--- config.mk ---
export PLATFORM = asap7
export DESIGN_NAME = id_ex_stage
export DESIGN_NICKNAME = d
export VERILOG_FILES = /design/src/rtl/id_ex_stage.sv
export SDC_FILE = /design/constraint.sdc
export NUM_CORES = 1
export LEC_CHECK = 0
export BUFFER_PORTS_ARGS = -buffer_cell BUFx2_ASAP7_75t_R
export CAP_MARGIN = 20
export CORE_MARGIN = 1.5
export CORE_UTILIZATION = 30
export CORNER = BC
export DETAILED_ROUTE_END_ITERATION = 7
export GPL_ROUTABILITY_DRIVEN = 0
export HOLD_SLACK_MARGIN = 3.0
export SLEW_MARGIN = 20
export SYNTH_ARGS = -nofsm -noshare
export SYNTH_HDL_FRONTEND = slang
export SYNTH_SLANG_ARGS = --single-unit
--- constraint.sdc ---
# times in ps, capacitances in fF
create_clock -name clk_i -period 450 [get_ports clk_i]
set_input_delay 45 -clock clk_i [delete_from_list [all_inputs] [get_ports clk_i]]
set_output_delay 45 -clock clk_i [all_outputs]
set_load 1 [all_outputs]
--- src/rtl/id_ex_stage.sv ---
// ID/EX pipeline register with the EX-side forwarding-select and load-use
// hazard logic. Data fields are carried bit-exact; nothing is computed on them.
module id_ex_stage #(
    parameter int DATA_W = 32,
    parameter int REG_AW = 5
) (
    input  logic              clk_i,
    input  logic              rst_i,
    input  logic              stall_i,
    input  logic              flush_i,
    input  logic [DATA_W-1:0] id_pc_i,
    input  logic [DATA_W-1:0] id_rs_data_i,
    input  logic [DATA_W-1:0] id_rt_data_i,
    input  logic [DATA_W-1:0] id_imm_i,
    input  logic [REG_AW-1:0] id_rs_addr_i,
    input  logic [REG_AW-1:0] id_rt_addr_i,
    input  logic [REG_AW-1:0] id_rd_addr_i,
    input  logic [7:0]        id_ctrl_i,
    input  logic              exmem_reg_write_i,
    input  logic [REG_AW-1:0] exmem_rd_i,
    input  logic              memwb_reg_write_i,
    input  logic [REG_AW-1:0] memwb_rd_i,
    output logic [DATA_W-1:0] ex_pc_o,
    output logic [DATA_W-1:0] ex_rs_data_o,
    output logic [DATA_W-1:0] ex_rt_data_o,
    output logic [DATA_W-1:0] ex_imm_o,
    output logic [REG_AW-1:0] ex_rs_addr_o,
    output logic [REG_AW-1:0] ex_rt_addr_o,
    output logic [REG_AW-1:0] ex_rd_addr_o,
    output logic [7:0]        ex_ctrl_o,
    output logic              ex_valid_o,
    output logic [1:0]        fwd_a_o,
    output logic [1:0]        fwd_b_o,
    output logic              hazard_o
);

    // Bit 2 of the control word marks a load (mem_read).
    localparam int CTRL_MEM_READ = 2;

    logic [DATA_W-1:0] pc_q, pc_d;
    logic [DATA_W-1:0] rs_data_q, rs_data_d;
    logic [DATA_W-1:0] rt_data_q, rt_data_d;
    logic [DATA_W-1:0] imm_q, imm_d;
    logic [REG_AW-1:0] rs_addr_q, rs_addr_d;
    logic [REG_AW-1:0] rt_addr_q, rt_addr_d;
    logic [REG_AW-1:0] rd_addr_q, rd_addr_d;
    logic [7:0]        ctrl_q, ctrl_d;
    logic              valid_q, valid_d;
    logic              hazard;

    // Forwarding select for one EX source register: EX/MEM beats MEM/WB,
    // register 0 is never forwarded, so 2'b11 cannot occur.
    function automatic logic [1:0] fwd_sel(input logic [REG_AW-1:0] src);
        logic [1:0] sel;
        sel = 2'b00;
        if (exmem_reg_write_i && (exmem_rd_i != '0) && (exmem_rd_i == src))
            sel = 2'b10;
        else if (memwb_reg_write_i && (memwb_rd_i != '0) && (memwb_rd_i == src))
            sel = 2'b01;
        return sel;
    endfunction

    // Load-use hazard: a load in EX whose target is read by the ID instruction.
    always_comb begin
        hazard = ctrl_q[CTRL_MEM_READ]
               & (rt_addr_q != '0)
               & ((rt_addr_q == id_rs_addr_i) | (rt_addr_q == id_rt_addr_i));
    end

    // Next-state: flush > stall > hazard bubble > normal load.
    always_comb begin
        pc_d      = pc_q;
        rs_data_d = rs_data_q;
        rt_data_d = rt_data_q;
        imm_d     = imm_q;
        rs_addr_d = rs_addr_q;
        rt_addr_d = rt_addr_q;
        rd_addr_d = rd_addr_q;
        ctrl_d    = ctrl_q;
        valid_d   = valid_q;
        if (flush_i || (!stall_i && hazard)) begin
            pc_d      = '0;
            rs_data_d = '0;
            rt_data_d = '0;
            imm_d     = '0;
            rs_addr_d = '0;
            rt_addr_d = '0;
            rd_addr_d = '0;
            ctrl_d    = '0;
            valid_d   = 1'b0;
        end else if (!stall_i) begin
            pc_d      = id_pc_i;
            rs_data_d = id_rs_data_i;
            rt_data_d = id_rt_data_i;
            imm_d     = id_imm_i;
            rs_addr_d = id_rs_addr_i;
            rt_addr_d = id_rt_addr_i;
            rd_addr_d = id_rd_addr_i;
            ctrl_d    = id_ctrl_i;
            valid_d   = 1'b1;
        end
    end

    // EX register bank; reset discards any in-flight instruction.
    always_ff @(posedge clk_i or posedge rst_i) begin
        if (rst_i) begin
            pc_q      <= '0;
            rs_data_q <= '0;
            rt_data_q <= '0;
            imm_q     <= '0;
            rs_addr_q <= '0;
            rt_addr_q <= '0;
            rd_addr_q <= '0;
            ctrl_q    <= '0;
            valid_q   <= 1'b0;
        end else begin
            pc_q      <= pc_d;
            rs_data_q <= rs_data_d;
            rt_data_q <= rt_data_d;
            imm_q     <= imm_d;
            rs_addr_q <= rs_addr_d;
            rt_addr_q <= rt_addr_d;
            rd_addr_q <= rd_addr_d;
            ctrl_q    <= ctrl_d;
            valid_q   <= valid_d;
        end
    end

    // Output mapping and forwarding selects.
    always_comb begin
        ex_pc_o      = pc_q;
        ex_rs_data_o = rs_data_q;
        ex_rt_data_o = rt_data_q;
        ex_imm_o     = imm_q;
        ex_rs_addr_o = rs_addr_q;
        ex_rt_addr_o = rt_addr_q;
        ex_rd_addr_o = rd_addr_q;
        ex_ctrl_o    = ctrl_q;
        ex_valid_o   = valid_q;
        hazard_o     = hazard;
        fwd_a_o      = fwd_sel(rs_addr_q);
        fwd_b_o      = fwd_sel(rt_addr_q);
    end

endmodule
=== Word-level counts from Yosys, hierarchy flattened ===
Cells that the tools add are included.

* Flip-flop bits (word level): 152
* Bits of input ports: 167

* Equal/unequal tests: 7
* Multiplexer cells: 22
* Bitwise operators: 3
* Reductions and logical operators: 12

{| class="wikitable"
|+ Operators by type and width
! cell !! count
|-
| 2-to-1 mux 32 bit || 8
|-
| == test 5 bit || 6
|-
| 2-to-1 mux 5 bit || 6
|-
| 2-to-1 mux 8 bit || 2
|-
| nonzero test 5 bit || 3
|-
| logical AND 1 bit || 7
|-
| 2-to-1 mux 1 bit || 4
|-
| 2-to-1 mux 2 bit || 2
|-
| bitwise AND 1 bit || 2
|-
| inequality test 2 x 1 -> 1 bit (second input constant) || 1
|-
| zero test 1 bit || 1
|-
| logical OR 1 bit || 1
|-
| bitwise OR 1 bit || 1
|}

=== Longest topological paths before layout ===
Gate-level depths: netlist (run 1).

* Word-level depth: 6
* Gate-level depth with buffers: 7

=== Worst setup path before layout (run 1) ===
No wires, ideal clock.

* Path type: reg2reg
* Start: register rt_addr_q[0] (netlist: ex_rt_addr_o[0])
* End: register ctrl_q[0] (netlist: ex_ctrl_o[0])
* Setup slack: 260.4 ps
* Arrival: 175.0 ps
* Required time: 435.4 ps
* Period minus slack after synthesis: 189.6 ps
* Buffers on the path: 3
* Cell stages (with the launch flop): 8
* Cell sequence: DFFASRHQNx1 > BUFx2 > AND4x1 > AO21x2 > BUFx3 > BUFx3 > AO32x1 > AO21x2

* Word-level cells in the longest chain between the ends: 6
* Elaborated cells between the ends (all ways): 10
* Those cells by class: 3 x eq/ne; 1 x mux; 3 x bitwise; 3 x reduce/logical

{| class="wikitable"
|+ RTL lines
! element !! RTL line !! source
|-
| start: declaration || 45 || <nowiki>logic [REG_AW-1:0] rt_addr_q, rt_addr_d;</nowiki>
|-
| start signal: assignment || 122 || <nowiki>rt_addr_q <= rt_addr_d;</nowiki>
|-
| == test 5 bit or nonzero test 5 bit (tied branches) || 67, 66 ||
|-
| bitwise OR 1 bit or bitwise AND 1 bit (tied branches) || 67, 66 ||
|-
| bitwise AND 1 bit * || 67 || <nowiki>& ((rt_addr_q == id_rs_addr_i) | (rt_addr_q == id_rt_addr_i));</nowiki>
|-
| logical AND 1 bit * || 81 || <nowiki>if (flush_i || (!stall_i && hazard)) begin</nowiki>
|-
| logical OR 1 bit * || 81 ||
|-
| inequality test 2 x 1 -> 1 bit (no source line) or 2-to-1 mux 8 bit (tied branches) || n/a ||
|-
| end signal: assignment || 124 || <nowiki>ctrl_q <= ctrl_d;</nowiki>
|-
| end: declaration || 47 || <nowiki>logic [7:0] ctrl_q, ctrl_d;</nowiki>
|}

Every way passes the cells marked *; elsewhere a longest branch is shown, timed or not.
A chain may end at the register's enable or synchronous reset.

=== Worst setup path after layout (run 1) ===
* Start: register rt_addr_q[3] (netlist: ex_rt_addr_o[3])
* End: register rt_data_q[13] (netlist: ex_rt_data_o[13])

* Word-level cells in the longest chain between the ends: 6
* Elaborated cells between the ends (all ways): 10
* Those cells by class: 3 x eq/ne; 1 x mux; 3 x bitwise; 3 x reduce/logical

{| class="wikitable"
|+ RTL lines
! element !! RTL line !! source
|-
| == test 5 bit or nonzero test 5 bit (tied branches) || 67, 66 ||
|-
| bitwise OR 1 bit or bitwise AND 1 bit (tied branches) || 67, 66 ||
|-
| bitwise AND 1 bit * || 67 ||
|-
| logical AND 1 bit * || 81 ||
|-
| logical OR 1 bit * || 81 ||
|-
| inequality test 2 x 1 -> 1 bit (no source line) or 2-to-1 mux 32 bit (tied branches) || n/a ||
|-
| end signal: assignment || 119 || <nowiki>rt_data_q <= rt_data_d;</nowiki>
|-
| end: declaration || 42 || <nowiki>logic [DATA_W-1:0] rt_data_q, rt_data_d;</nowiki>
|}

Marked as above.

==> summary.md, run 1 <==
| Metric | Value |
|---|---|
| Path type of the worst setup path | `reg2reg` |
| Wire length of the first global-routing pass | `5680 um` |
| Half-perimeter wire length after placement | `2650 um` |
| Distinct cells, synth | `23` |
| Clock skew after layout | `3.79 ps` |
| Wire length after detailed routing | `3790 um` |
| Hold path endpoint | `ex_pc_o[12]` |
| Result of the run | `complete, no violations` |
| Effective utilization at floorplan | `30.6%` |
| Peak supply drop | `2.54 mV` |
| Final Max Tran Viols | `0` |
| Number of top-level design ports | `324` |
| Final layout net count | `1594` |
| Detailed-route vias per instance | `6.88` |
| Count of instances resized after the clock tree is built | `0` |
| Fmax | `3.43 GHz` |
| Width of the chip | `23.6 um` |
| Worst Hold Margin | `8.04 ps` |
| CTS tree | `done` |
| Number of iterations in the first detailed-routing pass | `4` |
| Fraction of synthesized cell area taken by the top area cell type | `45.2%` |
| RSZ-0062 raised after global routing | `no` |
| Setup slack on the worst flop-to-flop path | `158 ps` |
| Maximum number of pins on one net before global-route repair | `79` |
| Post-synthesis sequential area ratio | `45.2%` |
| Leakage power summed over all cells | `84.7 nW` |
| Via count of the first global-routing pass | `10000` |
| Total negative setup slack | `0 ps` |
| Depth of the most critical reg-to-reg path | `5` |
| Transition at the pin with the smallest max-transition slack | `229 ps` |
| Synth-to-layout area growth | `30.8%` |
| Area enclosed by the die boundary | `558 um2` |
| Synth warnings | `1` |
| Starting DRT DRC Count | `349` |
| Period utilization | `64.8%` |
| Ranking of synthesized cells by area | `DFFASRHQNx1_ASAP7_75t_R (45%), AO32x1_ASAP7_75t_R (13%), AND2x2_ASAP7_75t_R (9.7%)` |
| Remaining number of nets flagged by the antenna check after routing | `0` |
| End-of-flow core utilization | `40.0%` |
| Count of clock tree sinks | `152` |
| Number of setup violations in the final report | `0` |
| Proportion of synthesized flip-flops having asynchronous set or reset | `100%` |
| Count of buffers from port buffering | `323` |
| Overall fraction of global-route tracks in use | `8.00%` |
| Grt ovf | `0` |
| Startpoint Class | `flip-flop` |
| Number of maximum-capacitance constraint violations | `0` |
| Worst R2R Start | `ex_rt_addr_o[3]` |
| Worst reg2reg path endpoint | `ex_rt_data_o[13]` |
| DRC Markers | `0` |
| Number of rows created at floorplan | `75` |
| Placeable core region | `417 um2` |
| Diodes inserted | `0` |
| Worst setup EP type | `flip-flop` |
| Netlist area before placement | `127 um2` |
| Tightest Hold Check Type | `in2reg` |
| Share of post-route cells with drive strength above 1 | `49.9%` |
| Total CTS buffers | `17` |
| Clk pin slew, worst setup/hold paths | `12 ps` |
| Vertical die dimension | `23.6 um` |
| Count of H-tree levels built during CTS | `4` |
| Hold Startpoint | `id_pc_i[12]` |
| Number of synthesized register bits | `152` |
| Most used flip-flop cell after synthesis | `DFFASRHQNx1_ASAP7_75t_R` |
| Routed via count | `10900` |
| Min Clock Period, post-route | `292 ps` |
| Clock latency of the later-clocked register in the worst-skew pair | `64 ps` |
| Post-Synthesis Cells | `928` |
| Clock Tree Root | `BUFx4_ASAP7_75t_R` |
| Max clock buf depth | `2` |
| Area leader, netlist | `DFFASRHQNx1_ASAP7_75t_R` |
| Normalized max-slew margin | `28.3%` |
| Power Dens Cells | `8610 nW/um2` |
| Critical Path AT | `350 ps` |
| Number of hold-slack violations in the final timing report | `0` |
| Required time worst endpoint | `508 ps` |
| Routed wire per std cell | `2.38 um` |
| Worst hold path cell count | `3` |
| Max FO, Critical Path | `50` |
| Average size of a mapped cell | `0.137 um2` |
cell type report:
class                           instances  area [um2]
Inverter                              175        7.70
Tie cell                              152        6.65
Tap cell                              150        4.37
Multi-Input combinational cell        514        53.7
Clock inverter                          3       0.262
Fill cell                            2104         250
Sequential cell                       152        57.6
Timing Repair Buffer                  415        31.0
Clock buffer                           28        5.42
where the power goes:
group          switching (W)  total [W]  internal (W)
Sequential         0.0000247   0.000473      0.000448
Combinational       0.000207   0.000425      0.000218
Clock               0.000201   0.000537      0.000336
Total               0.000433    0.00144       0.00100
what timing repair did:
item | CTS | global route
setup buffers | 0 | 0
hold buffers | 51 | 24
endpoints found under the hold margin | 73 | 24
how the worst max path moves through the flow:
stage | start | end | slack [ps]
after floorplan | rst_i | ex_ctrl_o[0] | 120
after global placement | ex_rt_addr_o[3] | ex_rt_data_o[10] | 168
after detailed placement | ex_rt_addr_o[3] | ex_rt_addr_o[0] | 165
after CTS | ex_rt_addr_o[3] | ex_rt_data_o[13] | 161
after global routing | ex_rt_addr_o[3] | ex_rt_data_o[5] | 148
final | ex_rt_addr_o[3] | ex_rt_data_o[13] | 158
sequential cells by signal, indices dropped and copies added, names as in the netlist:
name and count:
ex_ctrl_o 8, ex_imm_o 32, ex_pc_o 32, ex_rd_addr_o 5, ex_rs_addr_o 5, ex_rs_data_o 32, ex_rt_addr_o 5, ex_rt_data_o 32
ex_valid_o 1
placed cells by master, fill, tap and decap left out:
master / netlist / final
AND2x2_ASAP7_75t_R: 142 / 142
AND4x1_ASAP7_75t_R: 5 / 5
AND5x1_ASAP7_75t_R: 2 / 2
AND5x2_ASAP7_75t_R: 2 / 2
AO21x1_ASAP7_75t_R: 62 / 62
AO21x2_ASAP7_75t_R: 91 / 91
AO32x1_ASAP7_75t_R: 142 / 142
AOI21x1_ASAP7_75t_R: 2 / 2
BUFx10_ASAP7_75t_R: 0 / 16
BUFx12_ASAP7_75t_R: 0 / 4
BUFx16f_ASAP7_75t_R: 0 / 1
BUFx2_ASAP7_75t_R: 61 / 399
BUFx3_ASAP7_75t_R: 12 / 11
BUFx4_ASAP7_75t_R: 0 / 1
BUFx6f_ASAP7_75t_R: 3 / 5
BUFx8_ASAP7_75t_R: 0 / 6
DFFASRHQNx1_ASAP7_75t_R: 152 / 152
INVx1_ASAP7_75t_R: 175 / 173
INVx2_ASAP7_75t_R: 0 / 1
INVx3_ASAP7_75t_R: 0 / 1
INVx4_ASAP7_75t_R: 0 / 3
NAND2x1_ASAP7_75t_R: 2 / 2
NOR2x2_ASAP7_75t_R: 1 / 2
OA21x2_ASAP7_75t_R: 3 / 3
OAI21x1_ASAP7_75t_R: 9 / 9
OR3x1_ASAP7_75t_R: 18 / 18
OR4x1_ASAP7_75t_R: 2 / 2
TIEHIx1_ASAP7_75t_R: 1 / 152
XOR2x2_ASAP7_75t_R: 30 / 30
Yosys cell counts (3+ instances only):
library cell and n:
BUFx2_ASAP7_75t_R 61, AO21x2_ASAP7_75t_R 91, BUFx12f_ASAP7_75t_R 10, OR3x1_ASAP7_75t_R 18, BUFx6f_ASAP7_75t_R 3, BUFx3_ASAP7_75t_R 12
XOR2x2_ASAP7_75t_R 30, OA21x2_ASAP7_75t_R 3, AO21x1_ASAP7_75t_R 62, INVx1_ASAP7_75t_R 175, DFFASRHQNx1_ASAP7_75t_R 152, AO32x1_ASAP7_75t_R 142
AND2x2_ASAP7_75t_R 142, OAI21x1_ASAP7_75t_R 9, AND4x1_ASAP7_75t_R 5
metal layers:
layer  global-route usage, %  wire length, um
M2                      17.1             1370
M3                      15.8             1840
M4                      2.64              322
M5                      3.70              256
M6                         0                0
M7                         0                0
critical path, stage by stage, from the launching register on:
cell and delay [ps]:
DFFASRHQNx1_ASAP7_75t_R 66, XOR2x2_ASAP7_75t_R 34, AND5x2_ASAP7_75t_R 32, NOR2x2_ASAP7_75t_R 50, BUFx3_ASAP7_75t_R 55, AO21x1_ASAP7_75t_R 27
through the flow:
step	worst slack (ps)	cell area, um2	power (W)	std cells
2_1_floorplan	120	134	0.000782	1079
3_3_place_gp	168	155	0.000891	1482
3_5_place_dp	165	156	0.000893	1483
4_1_cts	161	165	0.00144	1565
5_1_grt	148	167	0.00149	1589
6_report	158	167	0.00144	1589
cell families (layout without fill, tap and decap cells):
family                    count (synthesis)  count (layout)  share of synthesized area [%]
AOI/OAI and AO/OA                       309             309                           25.8
xor gates and xnor gates                 30              30                           3.77
buffers and inverters                   261             621                           12.7
DFF                                     152             152                           45.2
other                                     1             152                         0.0343
and+or+nand+nor                         175             175                           12.5
(Power assumes the default switching activity.)
==> run 2: changes to the inputs <==
==> constraint.sdc (replaced) <==
# times in ps, capacitances in fF
create_clock -name clk_i -period 310 [get_ports clk_i]
set_input_delay 31 -clock clk_i [delete_from_list [all_inputs] [get_ports clk_i]]
set_output_delay 31 -clock clk_i [all_outputs]
set_load 1 [all_outputs]
==> run 2 against run 1 <==
Net effect:
- sequential cell count did not move
- cell count rose by 14%
- clock skew rose by 0.30 ps
- clock-buffer cell count fell by 1
- register-to-register slack got worse by 110 ps
- clock power rose by 47%
- highest routed layer unchanged
- setup slack got worse by 120 ps
- die area did not move
- largest power group unchanged
- non-clock buffer count rose by 220
- sequential power rose by 45%
- design area rose by 9.7%
==> summary.md, run 2 (synthesized netlist as in run 1, its figures left out) <==
| Metric | Value |
|---|---|
| FF/Latch Area | `57.6 um2` |
| Peak supply drop | `3.72 mV` |
| Grt ovf | `0` |
| Normalized max-slew margin | `42.0%` |
| Tightest Hold Check Type | `in2reg` |
| Diodes inserted | `0` |
| Depth of the most critical reg-to-reg path | `5` |
| Min Clock Period, post-route | `275 ps` |
| Period utilization | `88.8%` |
| Maximum number of pins on one net before global-route repair | `87` |
| Detailed-route vias per instance | `6.58` |
| Number of top-level design ports | `324` |
| Multi-input gate area | `53.7 um2` |
| Remaining number of nets flagged by the antenna check after routing | `0` |
| RSZ-0062 raised after global routing | `no` |
| Clk pin slew, worst setup/hold paths | `14 ps` |
| Hold Startpoint | `id_rs_addr_i[4]` |
| Starting DRT DRC Count | `353` |
| Startpoint Class | `flip-flop` |
| Number of cells in the design after placement | `1492` |
| Final standard cell count with taps included and fillers excluded | `1808` |
| Placeable core region | `417 um2` |
| Fmax | `3.63 GHz` |
| Overall fraction of global-route tracks in use | `8.33%` |
| Count of instances resized after the clock tree is built | `0` |
| Transition at the pin with the smallest max-transition slack | `186 ps` |
| Slowest stage delay, CP | `64 ps` |
| Post-cts hold buffer count | `268` |
| Share of post-route cells with drive strength above 1 | `56.5%` |
| Clock latency of the later-clocked register in the worst-skew pair | `65 ps` |
| Routed wire per std cell | `2.19 um` |
| Wire length after detailed routing | `3960 um` |
| Wire length of the first global-routing pass | `5940 um` |
| Total CTS buffers | `17` |
| Number of maximum-capacitance constraint violations | `0` |
| Worst hold path cell count | `5` |
| Count of clock tree sinks | `152` |
| Width of the chip | `23.6 um` |
| Top library cells by usage in the layout, fill and taps aside | `BUFx2_ASAP7_75t_R (609), INVx1_ASAP7_75t_R (173), DFFASRHQNx1_ASAP7_75t_R (152), TIEHIx1_ASAP7_75t_R (152)` |
| Total negative setup slack | `0 ps` |
| Effective utilization at floorplan | `30.6%` |
| Path type of the worst setup path | `reg2out` |
| Critical path cell sequence | `AND4x1, AOI21x1, OA21x2, BUFx2` |
| Worst setup EP type | `output pin` |
| Power Dens Cells | `11800 nW/um2` |
| Count of H-tree levels built during CTS | `4` |
| Synth-to-layout area growth | `43.4%` |
| Vertical die dimension | `23.6 um` |
| Required time worst endpoint | `279 ps` |
| Worst reg2reg path endpoint | `ex_imm_o[20]` |
| Number of rows created at floorplan | `75` |
| Slowest cell on the critical path | `DFFASRHQNx1_ASAP7_75t_R` |
| Area enclosed by the die boundary | `558 um2` |
| Post-route setup slack | `34.8 ps` |
| Cell Area, Placed | `156 um2` |
| Result of the run | `complete, no violations` |
| Final Max Tran Viols | `0` |
| Clock Tree Root | `BUFx4_ASAP7_75t_R` |
| Half-perimeter wire length after placement | `2680 um` |
| Buffers inserted during post-CTS setup optimization | `0` |
| Fillers | `2066` |
| Max clock buf depth | `2` |
| Worst R2R Start | `ex_rt_addr_o[2]` |
| CTS tree | `done` |
| Max FO, Critical Path | `10` |
| Number of hold-slack violations in the final timing report | `0` |
| Leakage power summed over all cells | `94.6 nW` |
| Routed via count | `11900` |
| Design area | `183 um2` |
| Most common cell after layout, fill and taps aside | `BUFx2_ASAP7_75t_R` |
| Setup slack on the worst flop-to-flop path | `50 ps` |
| Count of buffers from port buffering | `323` |
| Worst Hold Margin | `7.74 ps` |
| Dpl ws | `74.9 ps` |
| Critical Path AT | `244 ps` |
| Clock skew after layout | `4.09 ps` |
| DRC Markers | `0` |
| Via count of the first global-routing pass | `10900` |
| Final layout net count | `1814` |
| Number of iterations in the first detailed-routing pass | `4` |
| Number of setup violations in the final report | `0` |
| Hold path endpoint | `ex_rs_addr_o[4]` |
-- run 2: cell count changes in the layout (fill, tap and decap cells not counted) --
cell	delta
BUFx2_ASAP7_75t_R	+210
INVx4_ASAP7_75t_R	-2
BUFx6f_ASAP7_75t_R	+3
BUFx3_ASAP7_75t_R	+7
BUFx16f_ASAP7_75t_R	-1
BUFx12_ASAP7_75t_R	+1
BUFx8_ASAP7_75t_R	-1
INVx5_ASAP7_75t_R	+1
INVx3_ASAP7_75t_R	+1
-- run 2: stage by stage --
stage	power, W	util (%)
after global routing	0.00223	43.9
after detailed placement	0.00130	37.5
final	0.00215	43.9
after floorplan	0.00113	-
after global placement	0.00130	37.5
after CTS	0.00216	43.6
-- run 2: final cells by class --
cell class / instances / area share, %
Clock buffer: 27 / 2.96
Clock inverter: 3 / 0.144
Inverter: 175 / 4.21
Multi-Input combinational cell: 514 / 29.4
Sequential cell: 152 / 31.5
Tap cell: 150 / 2.39
Tie cell: 152 / 3.64
Timing Repair Buffer: 635 / 25.8
-- run 2: metal layers --
layer | up-vias | wire length [um] | GRT usage, %
M1 | 4454 | - | -
M2 | 6390 | 1410 | 18.0
M3 | 809 | 1960 | 16.9
M4 | 241 | 338 | 2.17
M5 | 0 | 258 | 3.69
M6 | 0 | 0 | 0
M7 | - | 0 | 0
-- run 2: worst max path at each step --
| stage | from | to | cells past startpoint |
|---|---|---|---|
| after global routing | ex_rt_addr_o[2] | hazard_o | 4 |
| after detailed placement | stall_i | ex_rs_data_o[3] | 6 |
| after CTS | ex_rt_addr_o[2] | hazard_o | 4 |
| after floorplan | ex_rt_addr_o[0] | ex_ctrl_o[0] | 7 |
| final | ex_rt_addr_o[2] | hazard_o | 4 |
| after global placement | stall_i | ex_rt_data_o[27] | 6 |
-- run 2: critical path, delay by kind of cell, from the launching register on --
kind / cells / cell delay (ps)
AND/OR/NAND/NOR: 1 / 26
flip-flops: 1 / 64
AO/OA/AOI/OAI: 2 / 71
buffers and inverters: 1 / 15
-- run 2: where the power goes --
group          leakage, nW  total [W]  switching [W]  internal, W
sequential            16.8   0.000686      0.0000356     0.000650
clock                 5.31   0.000787       0.000297     0.000491
combinational         72.5   0.000681       0.000318     0.000363
total                 94.6    0.00215       0.000650      0.00150
==> run 3: changes to the inputs <==
--- a/config.mk
+++ b/config.mk
@@ -7,12 +7,14 @@
 export LEC_CHECK = 0
 export BUFFER_PORTS_ARGS = -buffer_cell BUFx2_ASAP7_75t_R
 export CAP_MARGIN = 20
+export CORE_ASPECT_RATIO = 1.25
 export CORE_MARGIN = 1.5
-export CORE_UTILIZATION = 30
+export CORE_UTILIZATION = 45
 export CORNER = BC
 export DETAILED_ROUTE_END_ITERATION = 7
 export GPL_ROUTABILITY_DRIVEN = 0
 export HOLD_SLACK_MARGIN = 3.0
+export PLACE_DENSITY = 0.74
 export SLEW_MARGIN = 20
 export SYNTH_ARGS = -nofsm -noshare
 export SYNTH_HDL_FRONTEND = slang
==> run 3 against run 2 <==
Net effect:
- clock power decreased by 9.4%
- clock skew down 0.72 ps
- die area decreased by 29%
- cell count down 7.6%
- hold slack lost 2.1 ps
- critical path depth did not move
- largest cell class unchanged
==> summary.md, run 3 (synthesized netlist as in run 1, its figures left out) <==
| Metric | Value |
|---|---|
| Remaining number of nets flagged by the antenna check after routing | `0` |
| Normalized max-slew margin | `46.2%` |
| Top library cells by usage in the layout, fill and taps aside | `BUFx2_ASAP7_75t_R (490), INVx1_ASAP7_75t_R (173), DFFASRHQNx1_ASAP7_75t_R (152), TIEHIx1_ASAP7_75t_R (152)` |
| Effective utilization at floorplan | `45.6%` |
| Peak supply drop | `4.31 mV` |
| Result of the run | `complete, no violations` |
| Total design power | `0.00204 W` |
| Transition at the pin with the smallest max-transition slack | `172 ps` |
| Maximum number of pins on one net before global-route repair | `83` |
| Most common cell after layout, fill and taps aside | `BUFx2_ASAP7_75t_R` |
| Half-perimeter wire length after placement | `2560 um` |
| Slowest cell on the critical path | `DFFASRHQNx1_ASAP7_75t_R` |
| Routed via count | `11600` |
| Worst setup EP type | `output pin` |
| Max FO, Critical Path | `10` |
| Routed wire per std cell | `2.22 um` |
| Worst reg2reg path endpoint | `ex_pc_o[21]` |
| Path type of the worst setup path | `reg2out` |
| Fillers | `1483` |
| Overall fraction of global-route tracks in use | `10.9%` |
| Placeable core region | `280 um2` |
| RSZ-0062 raised after global routing | `no` |
| Share of post-route cells with drive strength above 1 | `53.0%` |
| Final standard cell count with taps included and fillers excluded | `1671` |
| Critical path cell sequence | `AND4x1, AOI21x1, OA21x2, BUFx2` |
| Diodes inserted | `0` |
| Number of rows created at floorplan | `69` |
| Clock Tree Root | `BUFx4_ASAP7_75t_R` |
| Startpoint Class | `flip-flop` |
| Detailed-route vias per instance | `6.92` |
| Fmax | `3.66 GHz` |
| Area enclosed by the die boundary | `394 um2` |
| Leakage power summed over all cells | `88.6 nW` |
| Period utilization | `88.1%` |
| Clk pin slew, worst setup/hold paths | `12 ps` |
| Count of clock tree sinks | `152` |
| Required time worst endpoint | `279 ps` |
| Number of cells in the design after placement | `1474` |
| Final Max Tran Viols | `0` |
| Final layout net count | `1687` |
| Number of iterations in the first detailed-routing pass | `4` |
| Total CTS buffers | `17` |
| Slowest stage delay, CP | `63 ps` |
| Wire length of the first global-routing pass | `5560 um` |
| CTS tree | `done` |
| Count of buffers from port buffering | `323` |
| Synth-to-layout area growth | `35.5%` |
| Starting DRT DRC Count | `280` |
| Number of hold-slack violations in the final timing report | `0` |
| Clock skew after layout | `3.36 ps` |
| Number of setup violations in the final report | `0` |
| Critical Path AT | `242 ps` |
| Count of H-tree levels built during CTS | `4` |
| Power Dens Cells | `11800 nW/um2` |
| Dpl ws | `70.8 ps` |
| Count of instances resized after the clock tree is built | `0` |
| Via count of the first global-routing pass | `10400` |
| Width of the chip | `18.1 um` |
| Grt ovf | `0` |
| Setup slack on the worst flop-to-flop path | `59 ps` |
| Number of maximum-capacitance constraint violations | `0` |
| Min Clock Period, post-route | `273 ps` |
| Max clock buf depth | `2` |
| Wire length after detailed routing | `3710 um` |
| Number of top-level design ports | `324` |
| Design area | `173 um2` |
| Clock latency of the later-clocked register in the worst-skew pair | `62 ps` |
| DRC Markers | `0` |
| Tightest Hold Check Type | `in2async` |
| Cell Area, Placed | `156 um2` |
| Depth of the most critical reg-to-reg path | `5` |
| Post-route setup slack | `36.8 ps` |
| Vertical die dimension | `21.8 um` |
| Total negative setup slack | `0 ps` |
| Worst R2R Start | `ex_rt_addr_o[3]` |
==> run 3: cell types whose count changed in the layout (fill, tap and decap cells not counted), sizes merged <==
cell	previous run	this run
BUF	662	531
INV	178	184
==> run 3: where the power goes <==
group          switching [W]  internal (W)
clock network       0.000305      0.000408
logic               0.000307      0.000337
registers          0.0000363      0.000650
==> run 3: area by class of cell <==
| cell class | instances | area [um2] | area share [%] |
|---|---|---|---|
| sequential | 152 | 57.6 | 33.4 |
| tie | 152 | 6.65 | 3.85 |
| tap | 138 | 4.02 | 2.33 |
| multi-input combinational | 514 | 53.7 | 31.1 |
| clock buffer | 23 | 4.39 | 2.54 |
| clock inverter | 9 | 0.758 | 0.439 |
| timing repair buffer | 508 | 38.0 | 22.0 |
| inverter | 175 | 7.70 | 4.46 |
==> run 3: worst max path at each step <==
stage,from,to,depth (start not counted)
2_1_floorplan,ex_rt_addr_o[0],ex_ctrl_o[0],7
5_1_grt,ex_rt_addr_o[2],hazard_o,4
3_3_place_gp,ex_rt_addr_o[3],ex_pc_o[1],5
3_5_place_dp,ex_rt_addr_o[3],ex_pc_o[2],5
6_report,ex_rt_addr_o[2],hazard_o,4
4_1_cts,ex_rt_addr_o[2],hazard_o,4
==> run 3: stage by stage <==
step | hold slack [ps] | util (%)
final | 5.67 | 61.8
after global routing | 3.01 | 61.8
after CTS | 3.00 | 61.5
after detailed placement | 50.3 | 55.6
after global placement | 49.2 | 55.6
after floorplan | 46.7 | -
==> run 3: critical path: cells and delay by family, from the launching register on <==
kind,cells,cell delay [ps]
AO/OA/AOI/OAI,2,70
buffers and inverters,1,16
flip-flops,1,63
AND/OR/NAND/NOR,1,26
==> run 3: timing repair <==
action	CTS	global route
setup buffers	0	0
hold buffers	153	12
setup endpoints to repair	0	0
endpoints found under the hold margin	167	12
==> run 3: per-layer routing <==
layer | vias to the layer above | track usage [%] | wire [um]
M1 | 4202 | - | -
M3 | 966 | 22.1 | 1830
M7 | - | 0 | 0
M4 | 238 | 4.69 | 485
M5 | 2 | 4.34 | 236
M6 | 0 | 0 | 0
M2 | 6151 | 22.5 | 1150
